Note: the PDK is modified. The flow below ran on IHP SG13G2 with a modified .lib file, in which the cells' delays, pin capacitances and power were randomly rescaled. The results are therefore not those of the original IHP SG13G2. The other PDK files (.lef, .gds, wire RC) are unchanged.

## src/rtl/pfp_pkg.sv

```systemverilog
// Shared types for the field packer: FSM state encoding and the default
// two-nibble word layout.
package pfp_pkg;

  typedef enum logic {
    FILL = 1'b0,
    HOLD = 1'b1
  } pfp_state_t;

  // Declaration order matches MSB_FIRST=1: first field received lands in 'lo'.
  typedef struct packed {
    logic [3:0] lo;
    logic [3:0] hi;
  } nib_pair_t;

  localparam int PFP_FIELD_W_DEF    = 4;
  localparam int PFP_NUM_FIELDS_DEF = 2;

endpackage

```

## src/rtl/packed_field_packer.sv

```systemverilog
// Packs a stream of FIELD_W-bit fields into NUM_FIELDS-slot words, with
// early termination on in_last and same-edge drain/accept in HOLD.
//
// state | meaning
// FILL  | assembling a word, in_ready=1, out_valid=0
// HOLD  | word presented on out_word, in_ready follows out_ready
module packed_field_packer
  import pfp_pkg::*;
#(
  parameter int FIELD_W    = PFP_FIELD_W_DEF,
  parameter int NUM_FIELDS = PFP_NUM_FIELDS_DEF,
  parameter int MSB_FIRST  = 1
) (
  input  logic                                  clk,
  input  logic                                  rst_n,
  input  logic                                  in_valid,
  output logic                                  in_ready,
  input  logic [FIELD_W-1:0]                    in_field,
  input  logic                                  in_last,
  output logic                                  out_valid,
  input  logic                                  out_ready,
  output logic [FIELD_W*NUM_FIELDS-1:0]         out_word,
  output logic [$clog2(NUM_FIELDS+1)-1:0]       out_count
);

  localparam int WORD_W = FIELD_W * NUM_FIELDS;
  localparam int CNT_W  = $clog2(NUM_FIELDS + 1);

  if ((FIELD_W < 1) || (NUM_FIELDS < 1)) begin : g_bad_param
    $fatal(1, "packed_field_packer: FIELD_W and NUM_FIELDS must both be >= 1");
  end

  pfp_state_t        r_state;
  pfp_state_t        w_state_nxt;
  logic              r_run;
  logic [CNT_W-1:0]  r_idx;
  logic [CNT_W-1:0]  w_idx_nxt;
  logic [CNT_W-1:0]  w_base_idx;
  logic [WORD_W-1:0] r_word;
  logic [WORD_W-1:0] w_word_nxt;
  logic [WORD_W-1:0] w_base_word;
  logic [WORD_W-1:0] w_slot_word;
  int                w_slot_lo;
  logic              w_accept;
  logic              w_drain;
  logic              w_last_slot;

  assign out_valid = (r_state == HOLD);
  assign in_ready  = r_run & ((r_state == FILL) | out_ready);
  assign out_word  = r_word;
  assign out_count = r_idx;

  assign w_accept = in_valid & in_ready;
  assign w_drain  = out_valid & out_ready;

  // An accept in HOLD always coincides with a drain, so it starts a fresh word.
  assign w_base_idx  = (r_state == HOLD) ? '0 : r_idx;
  assign w_base_word = (r_state == HOLD) ? '0 : r_word;
  assign w_last_slot = (int'(w_base_idx) == NUM_FIELDS - 1);

  if (MSB_FIRST != 0) begin : g_msb_first
    assign w_slot_lo = (NUM_FIELDS - 1 - int'(w_base_idx)) * FIELD_W;
  end else begin : g_lsb_first
    assign w_slot_lo = int'(w_base_idx) * FIELD_W;
  end

  always_comb begin
    w_slot_word = w_base_word;
    w_slot_word[w_slot_lo +: FIELD_W] = in_field;
  end

  always_comb begin
    w_state_nxt = r_state;
    w_idx_nxt   = r_idx;
    w_word_nxt  = r_word;
    if (w_accept) begin
      w_word_nxt  = w_slot_word;
      w_idx_nxt   = w_base_idx + CNT_W'(1);
      w_state_nxt = (w_last_slot || in_last) ? HOLD : FILL;
    end else if (w_drain) begin
      w_word_nxt  = '0;
      w_idx_nxt   = '0;
      w_state_nxt = FILL;
    end
  end

  // r_run keeps in_ready low until the first edge after reset release.
  always_ff @(posedge clk or negedge rst_n) begin
    if (!rst_n) begin
      r_state <= FILL;
      r_run   <= 1'b0;
      r_idx   <= '0;
      r_word  <= '0;
    end else begin
      r_state <= w_state_nxt;
      r_run   <= 1'b1;
      r_idx   <= w_idx_nxt;
      r_word  <= w_word_nxt;
    end
  end

endmodule

```

## config.mk

```make
export PLATFORM = ihp-sg13g2
export DESIGN_NAME = packed_field_packer
export DESIGN_NICKNAME = d
export VERILOG_FILES = /design/src/rtl/pfp_pkg.sv /design/src/rtl/packed_field_packer.sv
export SDC_FILE = /design/constraint.sdc
export NUM_CORES = 1
export LEC_CHECK = 0
export CAP_MARGIN = 20
export CORE_AREA = 18 18 81 84
export DETAILED_ROUTE_END_ITERATION = 16
export DIE_AREA = 0 0 99 102
export DONT_BUFFER_PORTS = 1
export LIB_FILES = /design/modified/sg13g2_stdcell_typ_1p20V_25C.lib
export PLACE_DENSITY = 0.4
export SYNTH_ARGS = -nofsm -noshare
export SYNTH_HDL_FRONTEND = slang
export SYNTH_SLANG_ARGS = --single-unit
```

## constraint.sdc

```tcl
create_clock -name clk -period 2.4 [get_ports clk]
set_input_delay 0.36 -clock clk [delete_from_list [all_inputs] [get_ports clk]]
set_output_delay 0.36 -clock clk [all_outputs]
set_load 0.05 [all_outputs]
```

## ihp-sg13g2_excerpts/config.mk

```make
# Excerpt of ihp-sg13g2/config.mk
# The design's config.mk overrides what is set with ?=.
export DONT_USE_CELLS += \
sg13g2_lgcp_1 \
sg13g2_sighold \
sg13g2_slgcp_1 \
sg13g2_dfrbp_2
export CORE_MARGIN ?= 17.5
export PLACE_DENSITY ?= 0.65
export MIN_ROUTING_LAYER    ?= Metal2
export MAX_ROUTING_LAYER    ?= Metal5
```

## ihp-sg13g2_excerpts/tech.lef

```lef
# Excerpt of ihp-sg13g2/lef/sg13g2_tech.lef
LAYER Metal1
  TYPE ROUTING ;
  DIRECTION HORIZONTAL ;
  PITCH 0.42 ;
  WIDTH 0.16 ;
END Metal1
LAYER Metal2
  TYPE ROUTING ;
  DIRECTION VERTICAL ;
  PITCH 0.48 ;
  WIDTH 0.20 ;
END Metal2
LAYER Metal3
  TYPE ROUTING ;
  DIRECTION HORIZONTAL ;
  PITCH 0.42 ;
  WIDTH 0.20 ;
END Metal3
LAYER Metal4
  TYPE ROUTING ;
  DIRECTION VERTICAL ;
  PITCH 0.48 ;
  WIDTH 0.20 ;
END Metal4
LAYER Metal5
  TYPE ROUTING ;
  DIRECTION HORIZONTAL ;
  PITCH 0.42 ;
  WIDTH 0.20 ;
END Metal5
# Excerpt of ihp-sg13g2/lef/sg13g2_stdcell.lef
SITE CoreSite
  CLASS CORE ;
  SIZE 0.48 BY 3.78 ;
END CoreSite
```

## ihp-sg13g2_excerpts/setRC.tcl

```tcl
# Excerpt of ihp-sg13g2/setRC.tcl
# Resistance in kohm and capacitance in pF, per um of wire. Final timing uses extracted values instead.
set_layer_rc -layer Metal2 -resistance 2.53519E-03 -capacitance 1.69121E-04
set_layer_rc -layer Metal3 -resistance 1.54329E-03 -capacitance 1.82832E-04
set_layer_rc -layer Metal4 -resistance 6.31424E-04 -capacitance 1.66454E-04
set_layer_rc -layer Metal5 -resistance 6.84051E-04 -capacitance 8.57431E-05
set_wire_rc -signal -resistance 2.07259E-03 -capacitance 1.73072E-04
set_wire_rc -clock -resistance 2.48603E-03 -capacitance 1.44812E-04
```

## ihp-sg13g2_excerpts/modified/cells.lib

```liberty
/* Modified .lib (not the original IHP SG13G2 values) */
/* An excerpt, not the whole library; the values are the modified ones that the flow read. Cells:
   for some kinds of gate, the type with the most total area after synthesis (run 1). It also covers
   part of the worst setup path after layout (run 1). Delay tables are given for some arcs of that
   path, cut to the rows and columns near its slews and loads. Of an arc's conditions, only those
   that set its delay on the path are kept. Further tables are examples, with their first few index
   points only. Other cells, attributes and tables are omitted. */
/* /design/modified/sg13g2_stdcell_typ_1p20V_25C.lib (modified) */
library (sg13g2_stdcell_typ_1p20V_25C) {
  delay_model : table_lookup;
  capacitive_load_unit (1,pf);
  leakage_power_unit : "1pW";
  time_unit : "1ns";
  voltage_unit : "1V";
  nom_voltage : 1.2;
  power_lut_template (POWER_7x7ds1) {
    variable_1 : input_transition_time;
    variable_2 : total_output_net_capacitance;
  }
  lu_table_template (TIMING_DELAY_7x7ds1) {
    variable_1 : input_net_transition;
    variable_2 : total_output_net_capacitance;
  }
  power_lut_template (passive_POWER_7x1ds1) {
    variable_1 : input_transition_time;
  }
  cell (sg13g2_a21o_1) {
    area : 12.7008;
    cell_leakage_power : 280.184;
    pin (X) {
      direction : "output";
      function : "((A1*A2)+B1)";
      timing () {
        related_pin : "A1";
        timing_sense : positive_unate;
        timing_type : combinational;
        cell_rise (TIMING_DELAY_7x7ds1) {
          index_1 ("0.0186, 0.0966, 0.174");
          index_2 ("0.001, 0.0234, 0.039");
          values ( \
            "0.151037, 0.28323, 0.365535", \
            "0.218122, 0.350548, 0.432813", \
            "0.265665, 0.400191, 0.48252" \
          );
        }
      }
      internal_power () {
        related_pin : "B1";
        rise_power (POWER_7x7ds1) {
          index_1 ("0.0186, 0.0966");
          index_2 ("0.001, 0.0234");
          values ( \
            "0.00669391, 0.00713961", \
            "0.00631258, 0.00669085" \
          );
        }
      }
    }
    pin (A1) {
      direction : "input";
      capacitance : 0.00317957;
    }
    pin (A2) {
      direction : "input";
      capacitance : 0.00328459;
    }
    pin (B1) {
      direction : "input";
      capacitance : 0.00307901;
    }
  }
  cell (sg13g2_and2_1) {
    area : 9.072;
    cell_leakage_power : 264.211;
    pin (X) {
      direction : "output";
      function : "(A*B)";
      timing () {
        related_pin : "A";
        timing_sense : positive_unate;
        timing_type : combinational;
        cell_rise (TIMING_DELAY_7x7ds1) {
          index_1 ("0.0186, 0.0966");
          index_2 ("0.001, 0.0234, 0.039");
          values ( \
            "0.115358, 0.235043, 0.311086", \
            "0.171368, 0.292746, 0.368657" \
          );
        }
      }
    }
    pin (A) {
      direction : "input";
      capacitance : 0.00233916;
    }
    pin (B) {
      direction : "input";
      capacitance : 0.00233323;
    }
  }
  cell (sg13g2_buf_2) {
    area : 9.072;
    cell_leakage_power : 410.292;
    pin (X) {
      direction : "output";
      function : "A";
      timing () {
        related_pin : "A";
        timing_sense : positive_unate;
        timing_type : combinational;
        cell_rise (TIMING_DELAY_7x7ds1) {
          index_1 ("0.0186, 0.0966");
          index_2 ("0.001, 0.0468, 0.078");
          values ( \
            "0.068964, 0.155228, 0.209059", \
            "0.115015, 0.202609, 0.256381" \
          );
        }
      }
    }
    pin (A) {
      direction : "input";
      capacitance : 0.00240972;
    }
  }
  cell (sg13g2_dfrbpq_1) {
    area : 48.9888;
    cell_leakage_power : 709.617;
    pin (Q) {
      direction : "output";
      function : "IQ";
      timing () {
        related_pin : "CLK";
        timing_sense : non_unate;
        timing_type : rising_edge;
        cell_rise (TIMING_DELAY_7x7ds1) {
          index_1 ("0.0186, 0.0966, 0.174, 0.3294");
          index_2 ("0.0648, 0.108");
          values ( \
            "0.380518, 0.515601", \
            "0.42335, 0.558522", \
            "0.452194, 0.587324", \
            "0.495715, 0.630774" \
          );
        }
      }
    }
    pin (CLK) {
      direction : "input";
      capacitance : 0.00365598;
      internal_power () {
        rise_power (passive_POWER_7x1ds1) {
          index_1 ("0.0186, 0.0966");
          values ( \
            "0.0122619, 0.0118332" \
          );
        }
      }
    }
    pin (D) {
      direction : "input";
      capacitance : 0.0018739;
    }
    pin (RESET_B) {
      direction : "input";
      capacitance : 0.00671439;
    }
    ff (IQ,IQN) {
      clear : "RESET_B'";
      clocked_on : "CLK";
      next_state : "D";
    }
  }
  cell (sg13g2_mux2_1) {
    area : 18.144;
    cell_leakage_power : 460.654;
    pin (X) {
      direction : "output";
      function : "(!S*A0)+(S*A1)";
      timing () {
        related_pin : "S";
        timing_sense : negative_unate;
        timing_type : combinational;
        when : "(A0 * !A1)";
        cell_fall (TIMING_DELAY_7x7ds1) {
          index_1 ("0.0966, 0.174, 0.3294, 0.6408");
          index_2 ("0.001, 0.0234, 0.039");
          values ( \
            "0.316465, 0.437914, 0.504613", \
            "0.355609, 0.476842, 0.543814", \
            "0.411759, 0.533164, 0.599952", \
            "0.493887, 0.615336, 0.6823" \
          );
        }
      }
      internal_power () {
        related_pin : "S";
        rise_power (POWER_7x7ds1) {
          index_1 ("0.0186, 0.0966, 0.174");
          index_2 ("0.001, 0.0234");
          values ( \
            "0.0127982, 0.0133349", \
            "0.0126695, 0.0131789", \
            "0.0126255, 0.0130351" \
          );
        }
      }
    }
    pin (A0) {
      direction : "input";
      capacitance : 0.00261372;
    }
    pin (A1) {
      direction : "input";
      capacitance : 0.00271153;
    }
    pin (S) {
      direction : "input";
      capacitance : 0.00474729;
    }
  }
  cell (sg13g2_nand3_1) {
    area : 9.072;
    cell_leakage_power : 110.725;
    pin (Y) {
      direction : "output";
      function : "!(A*B*C)";
      timing () {
        related_pin : "B";
        timing_sense : negative_unate;
        timing_type : combinational;
        cell_fall (TIMING_DELAY_7x7ds1) {
          index_1 ("0.3294, 0.6408, 1.263");
          index_2 ("0.001, 0.0234");
          values ( \
            "0.202026, 0.521411", \
            "0.256133, 0.668714", \
            "0.334333, 0.888551" \
          );
        }
      }
    }
    pin (A) {
      direction : "input";
      capacitance : 0.0025054;
    }
    pin (B) {
      direction : "input";
      capacitance : 0.00261826;
    }
    pin (C) {
      direction : "input";
      capacitance : 0.00259188;
    }
  }
  cell (sg13g2_nor3_2) {
    area : 16.3296;
    cell_leakage_power : 258.137;
    pin (Y) {
      direction : "output";
      function : "!(A+B+C)";
      timing () {
        related_pin : "C";
        timing_sense : negative_unate;
        timing_type : combinational;
        cell_rise (TIMING_DELAY_7x7ds1) {
          index_1 ("0.3294, 0.6408, 1.263");
          index_2 ("0.001, 0.0468, 0.078");
          values ( \
            "0.144743, 0.521931, 0.720839", \
            "0.184391, 0.657871, 0.884342", \
            "0.24065, 0.84961, 1.12966" \
          );
        }
      }
    }
    pin (A) {
      direction : "input";
      capacitance : 0.00599008;
    }
    pin (B) {
      direction : "input";
      capacitance : 0.00598187;
    }
    pin (C) {
      direction : "input";
      capacitance : 0.00579472;
    }
  }
  cell (sg13g2_o21ai_1) {
    area : 9.072;
    cell_leakage_power : 205.157;
    pin (Y) {
      direction : "output";
      function : "!((A1+A2)*B1)";
      timing () {
        related_pin : "A1";
        timing_sense : negative_unate;
        timing_type : combinational;
        cell_rise (TIMING_DELAY_7x7ds1) {
          index_1 ("0.0186, 0.0966");
          index_2 ("0.001, 0.0234, 0.039");
          values ( \
            "0.0748625, 0.250462, 0.370702", \
            "0.10679, 0.286756, 0.407313" \
          );
        }
      }
    }
    pin (A1) {
      direction : "input";
      capacitance : 0.00367499;
    }
    pin (A2) {
      direction : "input";
      capacitance : 0.00364125;
    }
    pin (B1) {
      direction : "input";
      capacitance : 0.0034985;
    }
  }
  cell (sg13g2_or3_1) {
    area : 12.7008;
    cell_leakage_power : 274.327;
    pin (X) {
      direction : "output";
      function : "(A+B+C)";
      timing () {
        related_pin : "A";
        timing_sense : positive_unate;
        timing_type : combinational;
        cell_rise (TIMING_DELAY_7x7ds1) {
          index_1 ("0.0186, 0.0966");
          index_2 ("0.001, 0.0234, 0.039");
          values ( \
            "0.113619, 0.232667, 0.309596", \
            "0.185578, 0.30532, 0.382179" \
          );
        }
      }
    }
    pin (A) {
      direction : "input";
      capacitance : 0.00316496;
    }
    pin (B) {
      direction : "input";
      capacitance : 0.00308371;
    }
    pin (C) {
      direction : "input";
      capacitance : 0.00293176;
    }
  }
  cell (sg13g2_tiehi) {
    area : 7.2576;
    cell_leakage_power : 73.7439;
    pin (L_HI) {
      direction : "output";
      function : "1";
    }
  }
  cell (sg13g2_xor2_1) {
    area : 14.5152;
    cell_leakage_power : 423.231;
    pin (X) {
      direction : "output";
      function : "(A^B)";
      timing () {
        related_pin : "A";
        timing_sense : non_unate;
        timing_type : combinational;
        cell_rise (TIMING_DELAY_7x7ds1) {
          index_1 ("0.0186, 0.0966");
          index_2 ("0.001, 0.0234");
          values ( \
            "0.0922001, 0.299347", \
            "0.137123, 0.351314" \
          );
        }
      }
    }
    pin (A) {
      direction : "input";
      capacitance : 0.00746885;
    }
    pin (B) {
      direction : "input";
      capacitance : 0.00667629;
    }
  }
}
```

Results with the modified .lib:
; The excerpt's cells in the synthesized netlist (run 1)
[synth_cell_usage]
columns = cell_type, n, area_um2
row1 = dfrbpq_1, 12, 587.9
row2 = mux2_1, 4, 72.6
row3 = a21o_1, 5, 63.5
row4 = and2_1, 6, 54.4
row5 = nand3_1, 5, 45.4
row6 = o21ai_1, 3, 27.2
row7 = nor3_2, 1, 16.3
row8 = xor2_1, 1, 14.5
row9 = or3_1, 1, 12.7
row10 = buf_2, 1, 9.1
row11 = tiehi, 1, 7.3
row12 = other types (9), 15, 139.7
row13 = total, 55, 1050.5

; Cell delays on the worst setup path of the routed design (run 1)
; With extracted wires. A load is pins plus wire; the timer also models wire resistance, so a delay can differ from the table's value at that load.
[layout_launch]
path_kind = register to register
launch_clk_at_ns = 0.2204
[layout_arcs]
columns = cell_type, arc, edges, input_wire_delay_ns, input_transition_ns, fanout, load_cap_pF, arc_delay_ns, t_out_ns
row1 = dfrbpq_1, CLK->Q, rise->rise, 0.0000, 0.1029, 7, 0.0808, 0.4750, 0.6955
row2 = nand3_1, B->Y, rise->fall, 0.0001, 0.3727, 3, 0.0183, 0.4661, 1.1616
row3 = nor3_2, C->Y, fall->rise, 0.0001, 0.3588, 4, 0.0254, 0.3543, 1.5160
row4 = mux2_1, S->X, rise->fall, 0.0004, 0.3234, 1, 0.0024, 0.4174, 1.9339
[layout_path_end]
t_arrival_ns = 1.9339
required_ns = 2.4883
path_slack_ns = 0.5544

Results with the modified .lib:
==> parameters.txt, run 1 <==
Parameter                              Value

Synthesis
  Number of unique standard cell types used by synthesis ... 20
  Cells after synthesis ... 55
  Share of the synthesized area in the top cell type ... 0.560
  Top area cells in the synthesized netlist ... sg13g2_dfrbpq_1, sg13g2_mux2_1, sg13g2_a21o_1
  Sequential area share after synthesis ... 0.560
  Ys Warns ... 1
  Top cell type by total area after synthesis ... sg13g2_dfrbpq_1
  Mean Syn Cell Area ... 19.1 um2
  Most frequently used cell type in the post-synthesis netlist ... sg13g2_dfrbpq_1
  Synth Cell Area ... 1050 um2
  Syn Nets ... 64
  Prevailing post-synth register cell ... sg13g2_dfrbpq_1
  Commonest cells in the synthesized netlist ... sg13g2_dfrbpq_1, sg13g2_a21oi_1, sg13g2_and2_1, sg13g2_a21o_1, sg13g2_nand3_1
  Number of storage elements in the synthesis netlist ... 12

CTS
  Cts hold-fix bufs ... 0
  Insertion delay to the later sink of the worst-skew pair ... 0.22 ns
  TritonCTS buffer count ... 3
  Maximum buffer depth of the clock tree ... 2
  Buffers inserted during post-CTS setup optimization ... 0
  Number of H-tree levels ... 1
  Clock tree from TritonCTS ... done
  Root buffer cell ... sg13g2_buf_2
  Post-cts repair resize count ... 0
  Clk sink count ... 12
  CTS clk-pin slew, worst paths ... 0.10 ns

Floorplanning
  Number of I/O pins ... 21
  Core Area ... 4010 um2
  Tapcell Cnt ... 0
  Die extent in x ... 99 um
  Starting utilization of the core area ... 0.262
  Row cnt ... 17
  Chip Height ... 102 um
  Area of the die ... 10100 um2

Power and ir drop
  Peak ir drop on the vdd network ... 0.00173 V
  Power after layout ... 0.000692 W
  Standby leakage power ... 239 nW
  Power density normalized to cell area ... 634 nW/um2

Finish
  Antenna diode count ... 0
  Fraction of layout cells with a size suffix above 1 ... 0.0833
  FF/Latch Area ... 588 um2
  Net count of the finished layout ... 71
  Multi-input logic area ... 446 um2
  Area growth syn-to-layout ... 3.80%
  Number of fill cells in the layout ... 276

Routing
  Metal4 wire length ... 2 um
  DRC Markers ... 0
  WL Metal3 ... 1120 um
  DR vias ... 392
  Violation count after the first detailed-route iteration ... 33
  Remaining number of nets flagged by the antenna check after routing ... 0
  Average detailed-routed wire length per instance ... 33.9 um
  Routed Metal2 length ... 913 um
  Total detailed-routing wirelength ... 2040 um
  Detailed-routing iteration count for the pre-antenna-repair pass ... 2
  Ratio of routed vias to standard cells ... 6.53

Place
  Port Buf Inserts ... 0
  Detail Placement HPWL ... 1590 um
  Routability Congestion ... 0.491
  Post-placement worst setup slack ... 0.550 ns

Setup path
  Crit Reg-Reg Startpoint ... out_count[0]
  Setup crit start ... out_count[0]
  Sum of buffers and inverters on the critical path ... 0
  Critical Path Sink ... out_word[3]
  Data arrival time of the worst path ... 1.93 ns
  Critical path class ... reg2reg
  Cell Chain, Critical Path ... nand3_1 > nor3_2 > mux2_1
  Worst Setup Start Kind ... register
  CP max stage cell ... sg13g2_dfrbpq_1
  Family with the most delay on the worst path ... simple AND/OR/NAND/NOR gates
  Slack of the worst reg-to-reg path ... 0.55 ns
  Required time of the critical path ... 2.49 ns
  CP peak stage delay ... 0.48 ns
  Critical R2R Capture ... out_word[3]
  Number of cells on the critical path ... 3
  Depth of the most critical reg-to-reg path ... 3
  Crit. End Element ... register
  Worst Path Max Fanout ... 7

STA
  Slew of the pin with the lowest slew margin ... 0.422 ns
  Setup repair after global routing missed its margin ... no
  Period minus WS final ... 1.85 ns
  Highest attainable clock frequency ... 0.542 GHz
  Hold Vio Cnt, Final ... 0
  Share of the clock period used by the worst path after layout ... 0.769
  Pins over their fanout limit ... 0
  Maximum clock skew at final layout ... 0.00852 ns
  Final max-slew violation count ... 0
  Final setup violating endpoints ... 0
  Setup slack of the critical path after layout ... 0.554 ns
  Worst-case headroom to the max-slew limit ... 0.832
  Setup TNS after final layout ... 0 ns

Run status
  Outcome ... finished, final reports clean

Global routing
  Largest net degree at the start of global routing ... 13
  Global Route Usage Sum ... 0.0323
  Global-route wire length before repair ... 3330 um
  GR Overflow Total ... 0
  Via count of the first global-routing pass ... 441
  Initial antenna violation count ... 0

Min path
  Class of the worst hold path ... in2async

Job
  Number of max-cap violations ... 0
-- placed cells by master, fill, tap and decap left out --
cell and count:
sg13g2_a22oi_1 1, sg13g2_nand2_1 1, sg13g2_nor3_2 1, sg13g2_nand3_1 5
sg13g2_and2_1 6, sg13g2_buf_2 3, sg13g2_nand3b_1 1, sg13g2_nor3_1 1
sg13g2_nor2b_1 1, sg13g2_o21ai_1 3, sg13g2_nand2_2 1, sg13g2_xor2_1 1
sg13g2_a21o_1 5, sg13g2_buf_1 3, sg13g2_mux2_1 4, sg13g2_dfrbpq_1 12
sg13g2_nor2_1 1, sg13g2_a21oi_1 7, sg13g2_tiehi 1, sg13g2_or3_1 1
sg13g2_nand2b_1 1
-- metrics by stage --
step | cell area [um2] | util | instances | hold slack [ns]
after floorplan | 1050 | - | 55 | 0.435
after global placement | 1060 | 0.265 | 57 | 0.388
after detailed placement | 1060 | 0.265 | 57 | 0.381
after CTS | 1090 | 0.272 | 60 | 0.225
after global routing | 1090 | 0.272 | 60 | 0.197
final | 1090 | 0.272 | 60 | 0.236
-- worst min-delay path by stage --
stage / to / cells after the start
CTS: out_valid / 0
global route: out_valid / 0
floorplan: out_valid / 2
detailed placement: out_count[1] / 1
global placement: out_count[1] / 1
finish: out_valid / 0
-- worst reg2reg max path, stage delays in order (launching register included) --
cell and delay, ns:
sg13g2_dfrbpq_1 0.48, sg13g2_nand3_1 0.47, sg13g2_nor3_2 0.35, sg13g2_mux2_1 0.42
-- final cells by class --
cell class                      count  area share
Sequential cell                    12       0.539
Multi-Input combinational cell     41       0.409
Clock buffer                        3      0.0250
Timing Repair Buffer                3      0.0200
Tie cell                            1     0.00666
-- metal layers --
| metal | track usage | share of wire | up-vias |
|---|---|---|---|
| Metal1 | - | - | 216 |
| Metal2 | 0.0682 | 0.45 | 172 |
| Metal3 | 0.0613 | 0.55 | 4 |
| Metal4 | 0 | 0.00098 | 0 |
| Metal5 | 0 | 0 | - |
-- sequential cells by signal, summed over array words and instances, names as in the netlist --
register   flops
out_word       8
out_count      2
out_valid      1
r_run          1
-- power breakdown --
part	internal (W)	switching (W)	total [W]
sequential	0.000389	0.000133	0.000523
clock	0.0000252	0.0000469	0.0000724
combinational	0.0000555	0.0000411	0.0000967
-- cells by family (layout without fill, tap and decap cells) --
| family | after synthesis | count (layout) | share of synthesized area |
|---|---|---|---|
| AOI/OAI and AO/OA | 16 | 16 | 0.157 |
| xor gates and xnor gates | 1 | 1 | 0.0138 |
| buffers and inverters | 1 | 6 | 0.00864 |
| DFF | 12 | 12 | 0.560 |
| muxes | 4 | 4 | 0.0691 |
| other | 1 | 1 | 0.00691 |
| and+or+nand+nor | 20 | 20 | 0.185 |
Note: power is estimated with default switching activity, not from simulation.
==> run 2: changes to the inputs <==
Clock period 2.4 ns to 1.8 ns, I/O delays scaled along.
Results with the modified .lib:
==> run 2 against run 1 <==
  * Clock-buffer cell count is the same
  * Largest cell class unchanged
  * First-iteration DRC count down 12%
  * Global-route usage shrank 0.15 points
  * Clock skew shrank 0.0066 ns
  * Sequential share of layout area fell by 1.1 points
  * Die area unchanged
  * Core utilization grew 0.59 points
  * Sequential power is 26% higher
==> parameters.txt, run 2 (synthesized netlist as in run 1, its figures left out) <==
Parameter                              Value

Power and ir drop
  Standby leakage power ... 236 nW
  Peak ir drop on the vdd network ... 0.00331 V
  Power density normalized to cell area ... 832 nW/um2

Floorplanning
  Number of I/O pins ... 21
  Row cnt ... 17
  Chip Height ... 102 um
  Starting utilization of the core area ... 0.262
  Core Area ... 4010 um2
  Area of the die ... 10100 um2
  Die extent in x ... 99 um
  Tapcell Cnt ... 0

Finish
  Most used cells in the layout excluding fill and tap cells ... sg13g2_dfrbpq_1, sg13g2_a21oi_1, sg13g2_and2_1
  Most common cell after layout, fill and taps aside ... sg13g2_dfrbpq_1
  Number of flip-flops under the largest register name ... 8
  Net count of the finished layout ... 74
  Fraction of layout cells with a size suffix above 1 ... 0.0952
  Area growth syn-to-layout ... 6.04%
  Post-layout instance count excluding filler cells ... 63
  Final design utilization ... 0.278
  Antenna diode count ... 0

STA
  Final max-slew violation count ... 0
  Pins over their fanout limit ... 0
  Maximum clock skew at final layout ... 0.00195 ns
  Hold Vio Cnt, Final ... 0
  Share of the clock period used by the worst path after layout ... 0.881
  Setup slack of the critical path after layout ... 0.215 ns
  Final setup violating endpoints ... 0
  Setup repair after global routing missed its margin ... no
  Highest attainable clock frequency ... 0.631 GHz
  Slew of the pin with the lowest slew margin ... 0.400 ns
  Worst-case headroom to the max-slew limit ... 0.840
  Period minus WS final ... 1.59 ns
  Setup TNS after final layout ... 0 ns

Routing
  Total detailed-routing wirelength ... 2020 um
  Routed Metal2 length ... 966 um
  DRC Markers ... 0
  Remaining number of nets flagged by the antenna check after routing ... 0
  Violation count after the first detailed-route iteration ... 29
  Metal4 wire length ... 0 um
  Average detailed-routed wire length per instance ... 32.1 um
  Detailed-routing iteration count for the pre-antenna-repair pass ... 2
  Highest routed metal layer ... Metal3
  DR vias ... 393
  WL Metal3 ... 1060 um
  Ratio of routed vias to standard cells ... 6.24

CTS
  Number of H-tree levels ... 1
  Clock tree from TritonCTS ... done
  Post-cts repair resize count ... 0
  Clk sink count ... 12
  Insertion delay to the later sink of the worst-skew pair ... 0.22 ns
  Buffers inserted during post-CTS setup optimization ... 0
  Maximum buffer depth of the clock tree ... 2
  Root buffer cell ... sg13g2_buf_2
  CTS clk-pin slew, worst paths ... 0.09 ns
  Cts hold-fix bufs ... 0
  TritonCTS buffer count ... 3

Setup path
  Setup crit start ... out_valid
  Worst Setup Start Kind ... register
  Slack of the worst reg-to-reg path ... 0.36 ns
  Depth of the most critical reg-to-reg path ... 3
  Critical Path Sink ... in_ready
  Critical path class ... reg2out
  Required time of the critical path ... 1.53 ns
  Crit. End Element ... output pin
  Critical R2R Capture ... out_word[2]
  Crit Reg-Reg Startpoint ... out_count[0]
  Worst Path Max Fanout ... 7
  Data arrival time of the worst path ... 1.32 ns

Place
  Routability Congestion ... 0.493
  Port Buf Inserts ... 0
  Post-placement worst setup slack ... 0.343 ns
  Placed Cells incl. Taps ... 60
  Detail Placement HPWL ... 1650 um

Global routing
  Global-route wire length before repair ... 3160 um
  GR Overflow Total ... 0
  Initial antenna violation count ... 0
  Largest net degree at the start of global routing ... 13
  Via count of the first global-routing pass ... 453
  Global Route Usage Sum ... 0.0309

Job
  Number of max-cap violations ... 0

Min path
  Class of the worst hold path ... in2async

Run status
  Outcome ... finished, final reports clean
==> run 2: per-layer routing <==
| layer | vias up | track usage |
|---|---|---|
| Metal5 | - | 0 |
| Metal2 | 172 | 0.0654 |
| Metal1 | 221 | - |
| Metal4 | 0 | 0 |
| Metal3 | 0 | 0.0583 |
==> run 2: worst min-delay path by stage <==
stage          startpoint            to  depth (start not counted)
2_1_floorplan       rst_n  out_count[0]                          0
3_3_place_gp        rst_n     out_valid                          0
3_5_place_dp        rst_n     out_valid                          0
4_1_cts             rst_n     out_valid                          0
5_1_grt             rst_n     out_valid                          0
6_report            rst_n     out_valid                          0
==> run 2: critical path, stage by stage, from the launching register on <==
cell and delay [ns]:
sg13g2_dfrbpq_1 0.31, sg13g2_buf_1 0.23, sg13g2_nand2b_1 0.19, sg13g2_and2_1 0.19, sg13g2_buf_2 0.17
==> run 2: through the flow <==
| step | cell area (um2) | total power (W) | hold slack [ns] |
|---|---|---|---|
| 2_1_floorplan | 1050 | 0.000804 | 0.380 |
| 3_5_place_dp | 1090 | 0.000849 | 0.388 |
| 6_report | 1110 | 0.000926 | 0.152 |
| 4_1_cts | 1110 | 0.000938 | 0.143 |
| 3_3_place_gp | 1090 | 0.000850 | 0.388 |
| 5_1_grt | 1110 | 0.000971 | 0.118 |
==> run 2: report_power, final <==
part	internal, W	total (W)	switching [W]
clock network	0.0000336	0.0000940	0.0000602
logic	0.0000793	0.000173	0.0000936
registers	0.000519	0.000659	0.000140
==> run 2: layout make-up <==
| type | instances | area, um2 |
|---|---|---|
| fill | 283 | 2900 |
| sequential | 12 | 588 |
| multi-input combinational | 41 | 446 |
| timing repair buffer | 6 | 45.4 |
| clock buffer | 3 | 27.2 |
| tie | 1 | 7.26 |
==> run 3: changes to the inputs <==
Settings changed: CAP_MARGIN 20 to 25, PLACE_DENSITY 0.4 to 0.46.
Results with the modified .lib:
==> run 3 against run 2 <==
  * Combinational power hardly changed
  * Critical path depth is the same
  * Register-to-register slack worse by 0.03 ns
==> parameters.txt, run 3 (synthesized netlist as in run 1, its figures left out) <==
Parameter                              Value

Setup path
  Critical path class ... reg2out
  Data arrival time of the worst path ... 1.29 ns
  Worst Setup Start Kind ... register
  Worst Path Max Fanout ... 7
  Crit. End Element ... output pin
  Required time of the critical path ... 1.53 ns

Run status
  Outcome ... finished, final reports clean

Floorplanning
  Area of the die ... 10100 um2
  Core Area ... 4010 um2
  Die extent in x ... 99 um
  Starting utilization of the core area ... 0.262
  Tapcell Cnt ... 0
  Chip Height ... 102 um
  Row cnt ... 17
  Number of I/O pins ... 21

STA
  Slew of the pin with the lowest slew margin ... 0.374 ns
  Worst-case headroom to the max-slew limit ... 0.851
  Final max-slew violation count ... 0
  Setup slack of the critical path after layout ... 0.241 ns
  Maximum clock skew at final layout ... 0.00580 ns
  Share of the clock period used by the worst path after layout ... 0.866
  Pins over their fanout limit ... 0
  Final setup violating endpoints ... 0
  Setup TNS after final layout ... 0 ns
  Period minus WS final ... 1.56 ns
  Setup repair after global routing missed its margin ... no
  Hold Vio Cnt, Final ... 0
  Highest attainable clock frequency ... 0.641 GHz

Global routing
  Global Route Usage Sum ... 0.0309
  Global-route wire length before repair ... 3290 um
  GR Overflow Total ... 0
  Via count of the first global-routing pass ... 488
  Initial antenna violation count ... 0
  Largest net degree at the start of global routing ... 13

Routing
  Ratio of routed vias to standard cells ... 6.84
  Average detailed-routed wire length per instance ... 32.4 um
  DRC Markers ... 0
  Violation count after the first detailed-route iteration ... 17
  Detailed-routing iteration count for the pre-antenna-repair pass ... 4
  Remaining number of nets flagged by the antenna check after routing ... 0
  DR vias ... 431
  Total detailed-routing wirelength ... 2040 um

Finish
  Number of flip-flops under the largest register name ... 8
  Area growth syn-to-layout ... 6.04%
  Net count of the finished layout ... 74
  Final std cell area, no fill ... 1110 um2
  Most used cells in the layout excluding fill and tap cells ... sg13g2_dfrbpq_1, sg13g2_a21oi_1, sg13g2_and2_1
  Post-layout instance count excluding filler cells ... 63
  Antenna diode count ... 0
  Multi-input logic area ... 446 um2
  Most common cell after layout, fill and taps aside ... sg13g2_dfrbpq_1
  Number of fill cells in the layout ... 275
  FF/Latch Area ... 588 um2
  Fraction of layout cells with a size suffix above 1 ... 0.0952

Place
  Placed Cells incl. Taps ... 60
  Routability Congestion ... 0.503
  Total cell area at the placement stage ... 1090 um2
  Post-placement worst setup slack ... 0.378 ns
  Port Buf Inserts ... 0

Power and ir drop
  Logic gate share of total power ... 0.185
  Clock power share ... 0.102
  Peak ir drop on the vdd network ... 0.00381 V
  Standby leakage power ... 238 nW
  Reg power frac ... 0.712
  Switching power as a share of total power ... 0.319
  Power after layout ... 0.000928 W
  Sw power ... 0.000296 W
  Internal power consumption ... 0.000632 W
  Power density normalized to cell area ... 833 nW/um2

Min path
  Class of the worst hold path ... in2async

Job
  Number of max-cap violations ... 0

CTS
  Root buffer cell ... sg13g2_buf_2
  Clk sink count ... 12
  Buffers inserted during post-CTS setup optimization ... 0
  Cts hold-fix bufs ... 0
  TritonCTS buffer count ... 3
  Clock tree from TritonCTS ... done
  CTS clk-pin slew, worst paths ... 0.10 ns
  Maximum buffer depth of the clock tree ... 2
  Insertion delay to the later sink of the worst-skew pair ... 0.22 ns
  Post-cts repair resize count ... 0
  Number of H-tree levels ... 1
-- run 3: cell counts in the layout (fill, tap and decap cells not counted) --
No cell type changed its count.
-- run 3: routing by layer --
| layer | wire length [um] | GRT usage |
|---|---|---|
| Metal3 | 1030 | 0.0554 |
| Metal2 | 1000 | 0.0691 |
| Metal5 | 0 | 0 |
| Metal4 | 8 | 0 |
-- run 3: metrics by stage --
step,util,hold WS [ns]
6_report,0.278,0.152
5_1_grt,0.278,0.131
4_1_cts,0.278,0.155
3_5_place_dp,0.271,0.390
3_3_place_gp,0.271,0.390
2_1_floorplan,-,0.380
-- run 3: final timing paths --
kind | end | from | slack, ns | depth (start not counted)
setup reg to reg | out_word[2] | out_count[0] | 0.33 | 3
hold reg to reg | out_valid | r_run | 0.63 | 3
setup / recovery | in_ready | out_valid | 0.24 | 4
max in group asynchronous | out_word[2] | rst_n | 1.62 | 0
hold / removal | r_run | rst_n | 0.15 | 0
min in group clk | out_valid | in_valid | 0.21 | 2
-- run 3: cell type report --
type / count / area share
clock buffers: 3 / 0.0244
multi-input cells: 41 / 0.401
flip-flops and latches: 12 / 0.528
tie cells: 1 / 0.00651
repair buffers: 6 / 0.0407
-- run 3: power groups by stage --
stage	sequential [W]	combinational (W)	clock, W
finish	0.000661	0.000172	0.0000951
global route	0.000673	0.000188	0.000107
CTS	0.000667	0.000174	0.0000961
detailed placement	0.000679	0.000173	0
global placement	0.000677	0.000174	0
floorplan	0.000695	0.000109	0
-- run 3: critical path: stages (launching register included) --
cell and delay, ns:
sg13g2_dfrbpq_1 0.33, sg13g2_buf_1 0.22, sg13g2_nand2b_1 0.17, sg13g2_and2_1 0.19
sg13g2_buf_2 0.17
